`config.mk`:
```
export PLATFORM = asap7
export DESIGN_NAME = instr_fetch
export DESIGN_NICKNAME = d
export VERILOG_FILES = /design/src/rtl/fetch_pkg.sv /design/src/rtl/fetch_queue.sv /design/src/rtl/instr_fetch.sv
export SDC_FILE = /design/constraint.sdc
export NUM_CORES = 1
export LEC_CHECK = 0
export ABC_AREA = 1
export BUFFER_PORTS_ARGS = -buffer_cell BUFx2_ASAP7_75t_R
export CAP_MARGIN = 20
export CELL_PAD_IN_SITES_DETAIL_PLACEMENT = 1
export CELL_PAD_IN_SITES_GLOBAL_PLACEMENT = 1
export CORE_ASPECT_RATIO = 0.5
export CORE_MARGIN = 1.5
export CORE_UTILIZATION = 50
export CORNER = TC
export DETAILED_ROUTE_END_ITERATION = 8
export GPL_ROUTABILITY_DRIVEN = 0
export PLACE_DENSITY_LB_ADDON = 0.1
export SLEW_MARGIN = 20
export SYNTH_ARGS = -nofsm -noshare
export SYNTH_HDL_FRONTEND = slang
export SYNTH_SLANG_ARGS = --single-unit
```
`constraint.sdc`:
```
# times in ps, capacitances in fF
create_clock -name clk -period 630 [get_ports clk]
set_input_delay 63 -clock clk [delete_from_list [all_inputs] [get_ports clk]]
set_output_delay 63 -clock clk [all_outputs]
set_load 5 [all_outputs]
```
`src/rtl/fetch_pkg.sv`:
```
// fetch_pkg: shared types and constants for the instruction fetch stage
package fetch_pkg;
  localparam int INSTR_W = 32;
  localparam int PC_STEP = 4;
  localparam int FETCH_Q_DEPTH = 2;
  localparam int OCC_W = $clog2(FETCH_Q_DEPTH + 1);
  typedef enum logic [1:0] {HOLD, FETCH, DROP} fetch_state_t;
  function automatic logic [31:0] sat_inc(input logic [31:0] v, input logic en);
    return (en && v != 32'hFFFF_FFFF) ? v + 32'd1 : v;
  endfunction
endpackage

```
`src/rtl/fetch_queue.sv`:
```
// fetch_queue: 2-entry {instr, pc} FIFO with registered head, sync flush and occupancy
module fetch_queue
  import fetch_pkg::*;
(
  input  logic               clk,
  input  logic               rst_n,
  input  logic               flush,
  input  logic               push,
  input  logic               pop,
  input  logic [INSTR_W-1:0] push_instr,
  input  logic [31:0]        push_pc,
  output logic               valid,
  output logic [INSTR_W-1:0] head_instr,
  output logic [31:0]        head_pc,
  output logic [OCC_W-1:0]   occ
);
  logic [INSTR_W-1:0] tail_instr;
  logic [31:0]        tail_pc;
  logic [OCC_W-1:0]   occ_d;
  logic               wr_head, wr_tail;
  // a push lands in the head slot when the queue is empty after this cycle's pop
  always_comb begin
    wr_head = push && occ == OCC_W'(pop);
    wr_tail = push && !wr_head;
    occ_d = flush ? '0 : occ + OCC_W'(push) - OCC_W'(pop);
  end
  // head shifts from tail on pop; flush only clears occupancy
  always_ff @(posedge clk or negedge rst_n) begin
    if (!rst_n) begin
      occ <= '0;
      valid <= 1'b0;
      head_instr <= '0;
      head_pc <= '0;
      tail_instr <= '0;
      tail_pc <= '0;
    end else begin
      occ <= occ_d;
      valid <= occ_d != '0;
      if (wr_head) begin
        head_instr <= push_instr;
        head_pc <= push_pc;
      end else if (pop) begin
        head_instr <= tail_instr;
        head_pc <= tail_pc;
      end
      if (wr_tail) begin
        tail_instr <= push_instr;
        tail_pc <= push_pc;
      end
    end
  end
  assert property (@(posedge clk) disable iff (!rst_n) !(push && occ == OCC_W'(FETCH_Q_DEPTH)));
endmodule

```
`src/rtl/instr_fetch.sv`:
```
// instr_fetch: PC + single-outstanding imem fetch FSM feeding a 2-entry queue; FETCH_PERF_EN adds perf counters
module instr_fetch
  import fetch_pkg::*;
#(
  parameter logic [31:0] RESET_PC = 32'h0000_0000
) (
  input  logic               clk,
  input  logic               rst_n,
  output logic               imem_req,
  output logic [31:0]        imem_addr,
  input  logic               imem_ack,
  input  logic [INSTR_W-1:0] imem_rdata,
  input  logic               redirect_valid,
  input  logic [31:0]        redirect_pc,
  output logic               instr_valid,
  output logic [INSTR_W-1:0] instr,
  output logic [31:0]        instr_pc,
  input  logic               instr_ready
`ifdef FETCH_PERF_EN
  ,
  output logic [31:0]        perf_fetched,
  output logic [31:0]        perf_stall
`endif
);
  fetch_state_t     state, state_d;
  logic [31:0]      pc, pc_d, addr_d;
  logic             req_d, push, pop, room, busy;
  logic [OCC_W-1:0] occ;
  assign push = state == FETCH && imem_ack && !redirect_valid;
  assign pop = instr_valid && instr_ready;
  assign room = occ + OCC_W'(push) - OCC_W'(pop) <= OCC_W'(FETCH_Q_DEPTH - 1);
  assign busy = state != HOLD && !imem_ack;
  fetch_queue u_queue (
    .clk(clk),
    .rst_n(rst_n),
    .flush(redirect_valid),
    .push(push),
    .pop(pop),
    .push_instr(imem_rdata),
    .push_pc(imem_addr),
    .valid(instr_valid),
    .head_instr(instr),
    .head_pc(instr_pc),
    .occ(occ)
  );
  // state register
  always_ff @(posedge clk or negedge rst_n) begin
    if (!rst_n) state <= HOLD;
    else state <= state_d;
  end
  // outstanding request waits for ack (redirect turns it into a drop); otherwise fetch if an ack would fit
  always_comb begin
    state_d = busy ? (redirect_valid ? DROP : state) : (redirect_valid || room) ? FETCH : HOLD;
  end
  // next pc / request / address; a dropped request keeps its address while pc already holds the target
  always_comb begin
    pc_d = redirect_valid ? {redirect_pc[31:2], 2'b00} : push ? pc + 32'(PC_STEP) : pc;
    req_d = state_d != HOLD;
    addr_d = state_d == DROP ? imem_addr : pc_d;
  end
  // registered pc and memory request outputs
  always_ff @(posedge clk or negedge rst_n) begin
    if (!rst_n) begin
      pc <= RESET_PC;
      imem_req <= 1'b0;
      imem_addr <= RESET_PC;
    end else begin
      pc <= pc_d;
      imem_req <= req_d;
      imem_addr <= addr_d;
    end
  end
`ifdef FETCH_PERF_EN
  // saturating counts of kept fetches and consumer stall cycles
  always_ff @(posedge clk or negedge rst_n) begin
    if (!rst_n) begin
      perf_fetched <= '0;
      perf_stall <= '0;
    end else begin
      perf_fetched <= sat_inc(perf_fetched, push);
      perf_stall <= sat_inc(perf_stall, instr_valid && !instr_ready);
    end
  end
`endif
endmodule

```
==> impl_results.md, run 1 <==
- Setup TNS: 0 ps
- N_diodes: 0
- Most frequent cell after synthesis: DFFASRHQNx1
- Buf+Inv Stages, Crit Path: 3
- Rel. slew slack: 0.3188
- Area share of the largest cell type after synthesis: 0.4848
- First-pass GRT wire length: 5422 µm
- Pre-CTS WS: 162.4 ps
- Leading area contributor after synthesis: DFFASRHQNx1
- RSZ-0062 raised after global routing: no
- Resized cells post-CTS: 0
- Period utilisation layout: 0.7574
- Postcts setup bufs: 0
- Die area: 430.6 µm²
- Via count: 10.73k
- Max Slew Vio Count: 0
- Final setup fails: 0
- CTS buffer count: 17
- Initial Util: 0.5129
- Average size of a mapped cell: 0.1371 µm²
- M3 routed WL: 1747 µm
- Final worst slack: 152.8 ps
- Leakage: 0.1169 µW
- Row count: 45
- Initial drt markers: 280
- Number of port buffers: 164
- Core ar.: 301.8 µm²
- DRT M2 WL: 1338 µm
- DRC Markers: 0
- Slowest stage delay, CP: 69 ps
- # Max-Cap Violations: 0
- Synth Instances: 1129
- Pwr dens: 9954 nW/µm²
- All-Layer GR Usage: 0.09812
- Setup crit start kind: flop
- H-tree levels: 4
- I/O pin count: 167
- Distinct cell type count after synthesis: 28
- Crit path DAT: 536 ps
- FILL cells: 2250
- Most frequent cells after synthesis: 198 x DFFASRHQNx1, 183 x INVx1, 150 x NOR2x1, 111 x NAND2x1, 83 x AO21x1
- Crit path top cell by count: NOR2x2
- Cells along the critical path: NOR2x2 > INVx2 > NOR2x2 > NAND2x1 > INVx2 > NOR2x2 > BUFx10 > AND2x2 > OR3x1
- Vias per cell: 6.828
- Antenna Nets Post-Route: 0
- Slowest-stage cell, CP: DFFASRHQNx1
- Final nets: 1537
- Root buf cell: BUFx8
- Register area: 75.06 µm²
- Largest net degree at the start of global routing: 100
- Area delta synth->final: 18.01%
- Clock Path Buffers: 2
- Worst-margin pin slew: 218.0 ps
- Crit path max fanout: 39
- Worst min path class: in -> reg
- Share of cells above drive strength 1: 0.2343
- CTS tree: done
- FF+latch count, synth: 198
- Mapped Area: 154.8 µm²
- Worst skew pair latency: 82 ps
- Clock sink count: 198
- Delay-heaviest family, CP: simple AND/OR/NAND/NOR gates
- Worst clock skew: 7.992 ps
- Drt total wl: 3472 µm
- Setup CP Type: reg -> reg
- Vias in the first global route: 10.19k
- Hpwl dp: 2528 µm
- DIE WIDTH: 27.88 µm
- Area contributors post-synth: DFFASRHQNx1 48%, NOR2x1 8.5%, NAND2x1 6.3%
- Status: finished clean
- FMAX: 2.096 GHz
- M4 Routed Length: 269 µm
- Grt ovf: 0
- Final Hold Fails: 0
- Worst Setup End Kind: flop
- Highest metal used: M5
- Peak VDD IR: 2779 µV
- Asr flop ratio synth: 1.000
- Post-layout min period: 477.2 ps
- Critical Path RT: 689 ps
- Synth Flop Type: DFFASRHQNx1
- DIE HEIGHT: 15.44 µm
- Routed WL per cell: 2.210 µm
- Number of synthesis warnings: 1
- Footprint of the multi-input gates: 66.57 µm²
- Register area share after synthesis: 0.4848
- DRT Pass-1 Iters: 4
- Worst-path clk slew: 14 ps
## through the flow
step,util,hold WS [ps],cell area (µm²),total power (µW),cells
3_5_place_dp,0.5800,53.33,175.0,1444,1538
4_1_cts,0.6051,0.3218,182.6,1828,1570
5_1_grt,0.6053,0.8611,182.7,1879,1571
2_1_floorplan,-,41.84,163.4,1280,1326
3_3_place_gp,0.5800,52.65,175.0,1428,1538
6_report,0.6053,4.706,182.7,1818,1571
## cell type report
type / count / share of cell area
clock buffers: 25 / 0.03679
clock inverters: 7 / 0.004709
inverters: 190 / 0.04613
multi-input cells: 684 / 0.3644
flip-flops and latches: 198 / 0.4109
well taps: 90 / 0.01437
tie cells: 198 / 0.04741
repair buffers: 179 / 0.07534
## cell usage in the layout, fill, tap and decap left out, drive strengths merged, types with 5 or more instances in the layout
master	count
AND2	58
AND3	68
AO21	83
AOI21	40
BUF	204
DFFASRHQN	198
INV	196
NAND2	114
NAND3	11
NOR2	157
NOR3	10
OA21	36
OAI21	43
OR2	5
OR3	34
TIEHI	198
XOR2	16
## worst paths after layout
| kind | startpoint | end | slack (ps) | cells after the start |
|---|---|---|---|---|
| min reg2reg | pc[1] | pc[1] | 54 | 1 |
| max reg2reg | state[0] | u_queue.head_pc[26] | 153 | 9 |
| min | imem_rdata[9] | u_queue.tail_instr[9] | 5 | 2 |
| max in group asynchronous | rst_n | u_queue.head_instr[17] | 455 | 3 |
| max | state[0] | u_queue.head_pc[26] | 153 | 9 |
| min in group asynchronous | rst_n | pc[19] | 9 | 2 |
## logic make-up (layout without fill, tap and decap cells)
kind of cell              count (synthesis)  after routing  share of synthesized area
DFF                                     198            198                     0.4848
other                                     1            198                  0.0002825
xor gates and xnor gates                 20             20                    0.02081
buffers and inverters                   246            401                    0.08486
AOI/OAI and AO/OA                       206            206                     0.1367
and+or+nand+nor                         458            458                     0.2726
## repair_timing
item,in CTS,in global routing
endpoints found under the setup margin,0,0
hold buffers,0,1
endpoints found under the hold margin,0,9
## flip-flops by register name (all words and copies together), names as in the netlist
signal / count
imem_addr: 32
imem_req: 1
pc: 32
state: 2
u_queue.head_instr: 32
u_queue.head_pc: 32
u_queue.occ: 2
u_queue.tail_instr: 32
u_queue.tail_pc: 32
u_queue.valid: 1
## power by group
part           switching [µW]  total (µW)  internal, µW
combinational             465         788           323
sequential               88.6         646           557
clock                     156         385           229
## routing by layer
layer | track usage | vias up
M1 | - | 3965
M4 | 0.02453 | 150
M3 | 0.2007 | 550
M7 | 0 | -
M6 | 0 | 0
M2 | 0.2272 | 6062
M5 | 0.02572 | 0
(Power assumes the default switching activity.)
==> run 2, diff against run 1 <==
CORE_UTILIZATION = 47   (was 50)
clock period = 460 ps   (was 630 ps; I/O delays follow)
==> impl_results.md, run 2 (synthesis results as in run 1) <==
- Crit path max fanout: 64 (was 39)
- DRC Markers: 0 (unchanged)
- Worst skew pair latency: 80 ps (was 82 ps)
- Net Sw Power: 980.2 µW (was 709.2 µW)
- Worst clock skew: 7.550 ps (was 7.992 ps)
- Comb power frac: 0.437 (was 0.433)
- FMAX: 2.693 GHz (was 2.096 GHz)
- Sw frac: 0.3941 (was 0.3900)
- Initial drt markers: 217 (was 280)
- Footprint of the multi-input gates: 66.57 µm² (unchanged)
- Clock Path Buffers: 2 (unchanged)
- Rel. slew slack: 0.3163 (was 0.3188)
- Row count: 47 (was 45)
- M3 Use GR: 0.2006 (was 0.2007)
- Pwr dens: 13270 nW/µm² (was 9954 nW/µm²)
- Root buf cell: BUFx8 (unchanged)
- Slowest stage delay, CP: 95 ps (was 69 ps)
- Crit path DAT: 429 ps (was 536 ps)
- # Max-Cap Violations: 0 (unchanged)
- Leakage: 0.1210 µW (was 0.1169 µW)
- Commonest non-fill, non-tap cells in the layout: 210 x BUFx2, 198 x DFFASRHQNx1, 198 x TIEHIx1, 182 x INVx1, 150 x NOR2x1 (was 198 x DFFASRHQNx1, 198 x TIEHIx1, 182 x INVx1, 165 x BUFx2, 150 x NOR2x1)
- Commonest non-fill, non-tap cell in the layout: BUFx2
- GRT M2 Usage: 0.2165 (was 0.2272)
- FF-to-FF End: u_queue.head_pc[26] (unchanged)
- Worst-path clk slew: 16 ps (was 14 ps)
- Worst Setup End Kind: flop (unchanged)
- Top Usage Layer GRT: M2 (unchanged)
- Final Hold Fails: 1 (was 0)
- First-pass GRT wire length: 5527 µm (was 5422 µm)
- RSZ-0062 raised after global routing: no (unchanged)
- Via count: 10.71k (was 10.73k)
- Worst-margin pin slew: 218.8 ps (was 218.0 ps)
- Int Pwr: 1507 µW (was 1109 µW)
- Initial Util: 0.4756 (was 0.5129)
- Share of cells above drive strength 1: 0.2612 (was 0.2343)
- Setup TNS: 0 ps (unchanged)
- Seq pwr share: 0.355 (about the same)
- N_diodes: 0 (unchanged)
- DIE HEIGHT: 15.83 µm (was 15.44 µm)
- Worst min path class: in -> async (was in -> reg)
- DRT Pass-1 Iters: 4 (unchanged)
- Final Total Pwr: 2487 µW (was 1818 µW)
- Hpwl dp: 2559 µm (was 2528 µm)
- All-Layer GR Usage: 0.09496 (was 0.09812)
- H-tree levels: 4 (unchanged)
- Post-layout min period: 371.3 ps (was 477.2 ps)
- Setup CP Type: reg -> reg (unchanged)
- Slowest-stage cell, CP: BUFx3 (was DFFASRHQNx1)
- Routed WL per cell: 2.105 µm (was 2.210 µm)
- Grt ovf: 0 (unchanged)
- DIE WIDTH: 28.67 µm (was 27.88 µm)
- Final setup fails: 0 (unchanged)
- Vias per cell: 6.480 (was 6.828)
- Register area: 75.06 µm² (unchanged)
- Final hold slack: -0.4347 ps (was 4.706 ps)
- Status: complete, but fails checks (was finished clean)
- Clock sink count: 198 (unchanged)
- FILL cells: 2408 (was 2250)
- Resized cells post-CTS: 0 (unchanged)
- R2r setup slk: 89 ps (was 153 ps)
- M4 Usage GRT: 0.02186 (was 0.02453)
- CTS buffer count: 17 (unchanged)
- Number of port buffers: 164 (unchanged)
- Drt total wl: 3480 µm (was 3472 µm)
- I/O pin count: 167 (unchanged)
- R2R cell count: 8 (was 9)
- FF-to-FF Start: u_queue.valid (was state[0])
- Max Slew Vio Count: 0 (unchanged)
- Area delta synth->final: 21.05% (was 18.01%)
- Die area: 453.9 µm² (was 430.6 µm²)
- Failing checks: hold timing
- Core Util, Final: 0.5757 (was 0.6053)
- Antenna Nets Post-Route: 0 (unchanged)
- Cells along the critical path: INVx2 > AO21x1 > NAND2x2 > NOR2x2 > NAND2x1 > BUFx3 > AND3x1 > OR3x1 (was NOR2x2 > INVx2 > NOR2x2 > NAND2x1 > INVx2 > NOR2x2 > BUFx10 > AND2x2 > OR3x1)
- Final nets: 1591 (was 1537)
- Largest net degree at the start of global routing: 65 (was 100)
- Core ar.: 325.5 µm² (was 301.8 µm²)
- Period utilisation layout: 0.8072 (was 0.7574)
- Vias in the first global route: 10.51k (was 10.19k)
- Setup crit start kind: flop (unchanged)
- Peak VDD IR: 4035 µV (was 2779 µV)
- CTS tree: done (unchanged)
- Clock power frac: 0.208 (was 0.212)
- Critical Path RT: 517 ps (was 689 ps)
==> run 2: changes by cell type in the layout (fill, tap and decap cells not counted) <==
cell    change
BUFx3       +6
INVx4       -2
BUFx10      -4
INVx5       +2
BUFx8       -2
BUFx6f      +6
BUFx2      +45
INVx6       +3
==> run 2: worst max-delay path, delay by kind of cell, from the launching register on <==
kind | cells | cell delay [ps]
buf+inv | 2 | 107
flops | 1 | 70
simple gates | 5 | 120
compound gates | 1 | 30
==> run 2: worst max-delay path by stage <==
stage	slack (ps)	start	to
2_1_floorplan	155	u_queue.valid	u_queue.head_instr[13]
3_3_place_gp	104	state[0]	u_queue.head_pc[26]
3_5_place_dp	101	u_queue.valid	u_queue.head_pc[25]
4_1_cts	90	u_queue.valid	u_queue.head_pc[25]
5_1_grt	74	u_queue.valid	u_queue.head_pc[27]
6_report	89	u_queue.valid	u_queue.head_pc[26]
==> run 2: metal layers <==
| metal | wire, µm | part of all wire |
|---|---|---|
| M7 | 0 | 0 |
| M6 | 0 | 0 |
| M5 | 127 | 0.036 |
| M4 | 246 | 0.071 |
| M3 | 1756 | 0.50 |
| M2 | 1350 | 0.39 |
==> run 2: area by class of cell <==
cell class / count / share of cell area
clock inverters: 10 / 0.006613
clock buffers: 22 / 0.03291
flip-flops and latches: 198 / 0.4005
multi-input cells: 684 / 0.3552
repair buffers: 233 / 0.09515
tie cells: 198 / 0.04621
well taps: 118 / 0.01836
inverters: 190 / 0.04497
==> run 2: repair_timing <==
item,CTS,global route
endpoints found under the hold margin,72,0
hold buffers,46,0
setup buffers,0,0
==> run 2: through the flow <==
step           instance area [µm²]  setup WS, ps  hold WS (ps)  std cells
3_5_place_dp                 176.6         100.6         52.97       1575
2_1_floorplan                163.4         154.6         24.84       1326
3_3_place_gp                 176.6         103.8         52.47       1575
6_report                     187.4         88.69       -0.4347       1653
5_1_grt                      187.4         74.08       0.02316       1653
4_1_cts                      187.4         89.63        0.4367       1653
==> run 2: power groups by stage <==
stage | clock network (µW) | registers (µW) | logic [µW]
final | 516 | 883 | 1090
after global routing | 536 | 895 | 1140
after CTS | 522 | 884 | 1100
after detailed placement | 0 | 894 | 1090
after global placement | 0 | 889 | 1070
after floorplan | 0 | 876 | 877
==> run 3, diff against run 2 <==
ABC_AREA = 0   (was 1)
CORE_UTILIZATION = 43   (was 47)
clock period = 330 ps   (was 460 ps; I/O delays follow)
==> impl_results.md, run 3 <==
- Final nets: 1491 (was 1591)
- Leading area contributor after synthesis: DFFASRHQNx1 (unchanged)
- Setup crit start kind: flop (unchanged)
- Most frequent cell after synthesis: DFFASRHQNx1 (unchanged)
- Seq pwr share: 0.373 (was 0.355)
- Final setup fails: 20 (was 0)
- All-Layer GR Usage: 0.09372 (was 0.09496)
- Hold Path End: pc[24]
- Rel. slew slack: 0.5260 (was 0.3163)
- Setup CP Type: reg -> reg (unchanged)
- Drt total wl: 3507 µm (was 3480 µm)
- Worst-margin pin slew: 151.7 ps (was 218.8 ps)
- Worst skew pair latency: 83 ps (was 80 ps)
- Final hold slack: 5.433 ps (was -0.4347 ps)
- Core Util, Final: 0.5653 (was 0.5757)
- DRT Pass-1 Iters: 4 (unchanged)
- Crit path max fanout: 5 (was 64)
- Failing checks: setup timing (was hold timing)
- Crit path DAT: 407 ps (was 429 ps)
- Vias in the first global route: 10.29k (was 10.51k)
- Commonest non-fill, non-tap cell in the layout: BUFx2 (unchanged)
- Routed WL per cell: 2.260 µm (was 2.105 µm)
- FF-to-FF End: imem_addr[27] (was u_queue.head_pc[26])
- Worst Setup End Kind: flop (unchanged)
- Register area share after synthesis: 0.5218 (was 0.4848)
- Peak VDD IR: 5334 µV (was 4035 µV)
- CTS buffer count: 17 (unchanged)
- Share of cells above drive strength 1: 0.3668 (was 0.2612)
- Final worst slack: -20.62 ps (was 88.69 ps)
- Sw frac: 0.3663 (was 0.3941)
- Clock Path Buffers: 2 (unchanged)
- RSZ-0062 raised after global routing: yes (was no)
- Comb power frac: 0.416 (was 0.437)
- Hold_sp: redirect_pc[24]
- Number of synthesis warnings: 1 (unchanged)
- Average size of a mapped cell: 0.1547 µm² (was 0.1371 µm²)
- Worst min path class: in -> reg (was in -> async)
- Initial Util: 0.4391 (was 0.4756)
- Worst clock skew: 9.905 ps (was 7.550 ps)
- Initial drt markers: 236 (was 217)
- # Max-Cap Violations: 0 (unchanged)
- Clock sink count: 198 (unchanged)
- Commonest non-fill, non-tap cells in the layout: 286 x BUFx2, 198 x DFFASRHQNx1, 198 x TIEHIx1, 123 x INVx1, 118 x AO21x1 (was 210 x BUFx2, 198 x DFFASRHQNx1, 198 x TIEHIx1, 182 x INVx1, 150 x NOR2x1)
- Period utilisation layout: 1.062 (was 0.8072)
- Pwr dens: 18290 nW/µm² (was 13270 nW/µm²)
- FF+latch count, synth: 198 (unchanged)
- Clock power frac: 0.211 (was 0.208)
- Asr flop ratio synth: 1.000 (unchanged)
- Antenna Nets Post-Route: 0 (unchanged)
- Area delta synth->final: 28.73% (was 21.05%)
- Placed cell count: 1390 (was 1575)
- CTS tree: done (unchanged)
- Largest net degree at the start of global routing: 79 (was 65)
- Most frequent cells after synthesis: 198 x DFFASRHQNx1, 123 x INVx1, 119 x AO21x1, 75 x AND2x2, 65 x NAND2x1 (was 198 x DFFASRHQNx1, 183 x INVx1, 150 x NOR2x1, 111 x NAND2x1, 83 x AO21x1)
- Status: complete, but fails checks (unchanged)
- Area share of the largest cell type after synthesis: 0.5218 (was 0.4848)
- Via count: 10.43k (was 10.71k)
- Int Pwr: 2145 µW (was 1507 µW)
- DIE WIDTH: 28.86 µm (was 28.67 µm)
- Root buf cell: BUFx8 (unchanged)
- N_diodes: 0 (unchanged)
- Final Hold Fails: 0 (was 1)
- DIE HEIGHT: 15.93 µm (was 15.83 µm)
- R2r setup slk: -21 ps (was 89 ps)
- Leakage: 0.1204 µW (was 0.1210 µW)
- Grt ovf: 0 (unchanged)
- Die area: 459.9 µm² (was 453.9 µm²)
- FF-to-FF Start: pc[4] (was u_queue.valid)
- DRC Markers: 0 (unchanged)
- Worst-path clk slew: 15 ps (was 16 ps)
- Final Total Pwr: 3386 µW (was 2487 µW)
- R2R cell count: 6 (was 8)
- Distinct cell type count after synthesis: 27 (was 28)
- First-pass GRT wire length: 5461 µm (was 5527 µm)
- Critical Path RT: 387 ps (was 517 ps)
- Core ar.: 327.6 µm² (was 325.5 µm²)
- Net Sw Power: 1240 µW (was 980.2 µW)
- Number of port buffers: 164 (unchanged)
- Synth Flop Type: DFFASRHQNx1 (unchanged)
- Max Slew Vio Count: 0 (unchanged)
- Hold depth: 5
- Hpwl dp: 2377 µm (was 2559 µm)
- Pre-CTS WS: -17.91 ps (was 100.6 ps)
- FMAX: 2.852 GHz (was 2.693 GHz)
- H-tree levels: 4 (unchanged)
- Area contributors post-synth: DFFASRHQNx1 52%, AOI211x1 7.8%, AO21x1 7.2% (was DFFASRHQNx1 48%, NOR2x1 8.5%, NAND2x1 6.3%)
- Post-layout min period: 350.6 ps (was 371.3 ps)
- Mapped Area: 143.8 µm² (was 154.8 µm²)
- Synth Instances: 930 (was 1129)
- Layout Cells excl Fill: 1552 (was 1653)
- Row count: 47 (unchanged)
- I/O pin count: 167 (unchanged)
- Vias per cell: 6.720 (was 6.480)
-- run 3: through the flow --
step | cell area, µm² | TNS, ps
after global placement | 168.2 | -97.27
after floorplan | 152.4 | -186.8
after CTS | 184.5 | -159.7
after detailed placement | 168.2 | -129.5
after global routing | 185.2 | -296.7
final | 185.2 | -155.7
-- run 3: per-layer routing --
metal  track usage  wire, µm
M5         0.02811       157
M3          0.1960      1767
M6               0         0
M2          0.2137      1368
M7               0         0
M4         0.01834       214
-- run 3: critical path: stages, from the launching register on --
cell	delay (ps)
DFFASRHQNx1	62
OR3x1	33
OR5x1	59
OR5x1	68
OR5x1	56
XNOR2x1	28
AOI221x1	18
-- run 3: worst max path at each step --
stage / from / endpoint / slack (ps) / cells past startpoint
global route: pc[4] / imem_addr[15] / -25 / 7
global placement: pc[4] / imem_addr[27] / -15 / 6
detailed placement: pc[4] / imem_addr[27] / -18 / 6
floorplan: pc[2] / imem_addr[27] / -29 / 7
CTS: pc[4] / imem_addr[27] / -20 / 6
finish: pc[4] / imem_addr[27] / -21 / 6
-- run 3: logic make-up after synthesis --
logic type      Yosys count  synth area share
compound gates          271            0.2254
flops                   198            0.5218
xor+xnor                 24           0.02707
buf+inv                 183           0.06792
simple gates            253            0.1574
other cells               1         0.0003041
-- run 3: cell type report --
class                   count  area [µm²]
repair buffers            336       26.49
flip-flops and latches    198       75.06
well taps                 118       3.441
clock buffers              23       6.401
multi-input cells         548       58.99
inverters                 123       5.380
fillers                  2321       142.4
clock inverters             8      0.7290
tie cells                 198       8.661
-- run 3: timing repair --
action,4_1_cts,5_1_grt
setup buffers,1,7
pin swaps,9,9
hold endpoints to repair,167,0
hold buffers,123,0
setup endpoints to repair,28,49
gates cloned,0,0
-- run 3: power groups by stage --
stage               registers, µW  clock network, µW  logic, µW
floorplan                    1250                  0       1100
global placement             1270                  0       1370
detailed placement           1280                  0       1390
CTS                          1260                722       1420
global route                 1280                744       1490
finish                       1260                713       1410
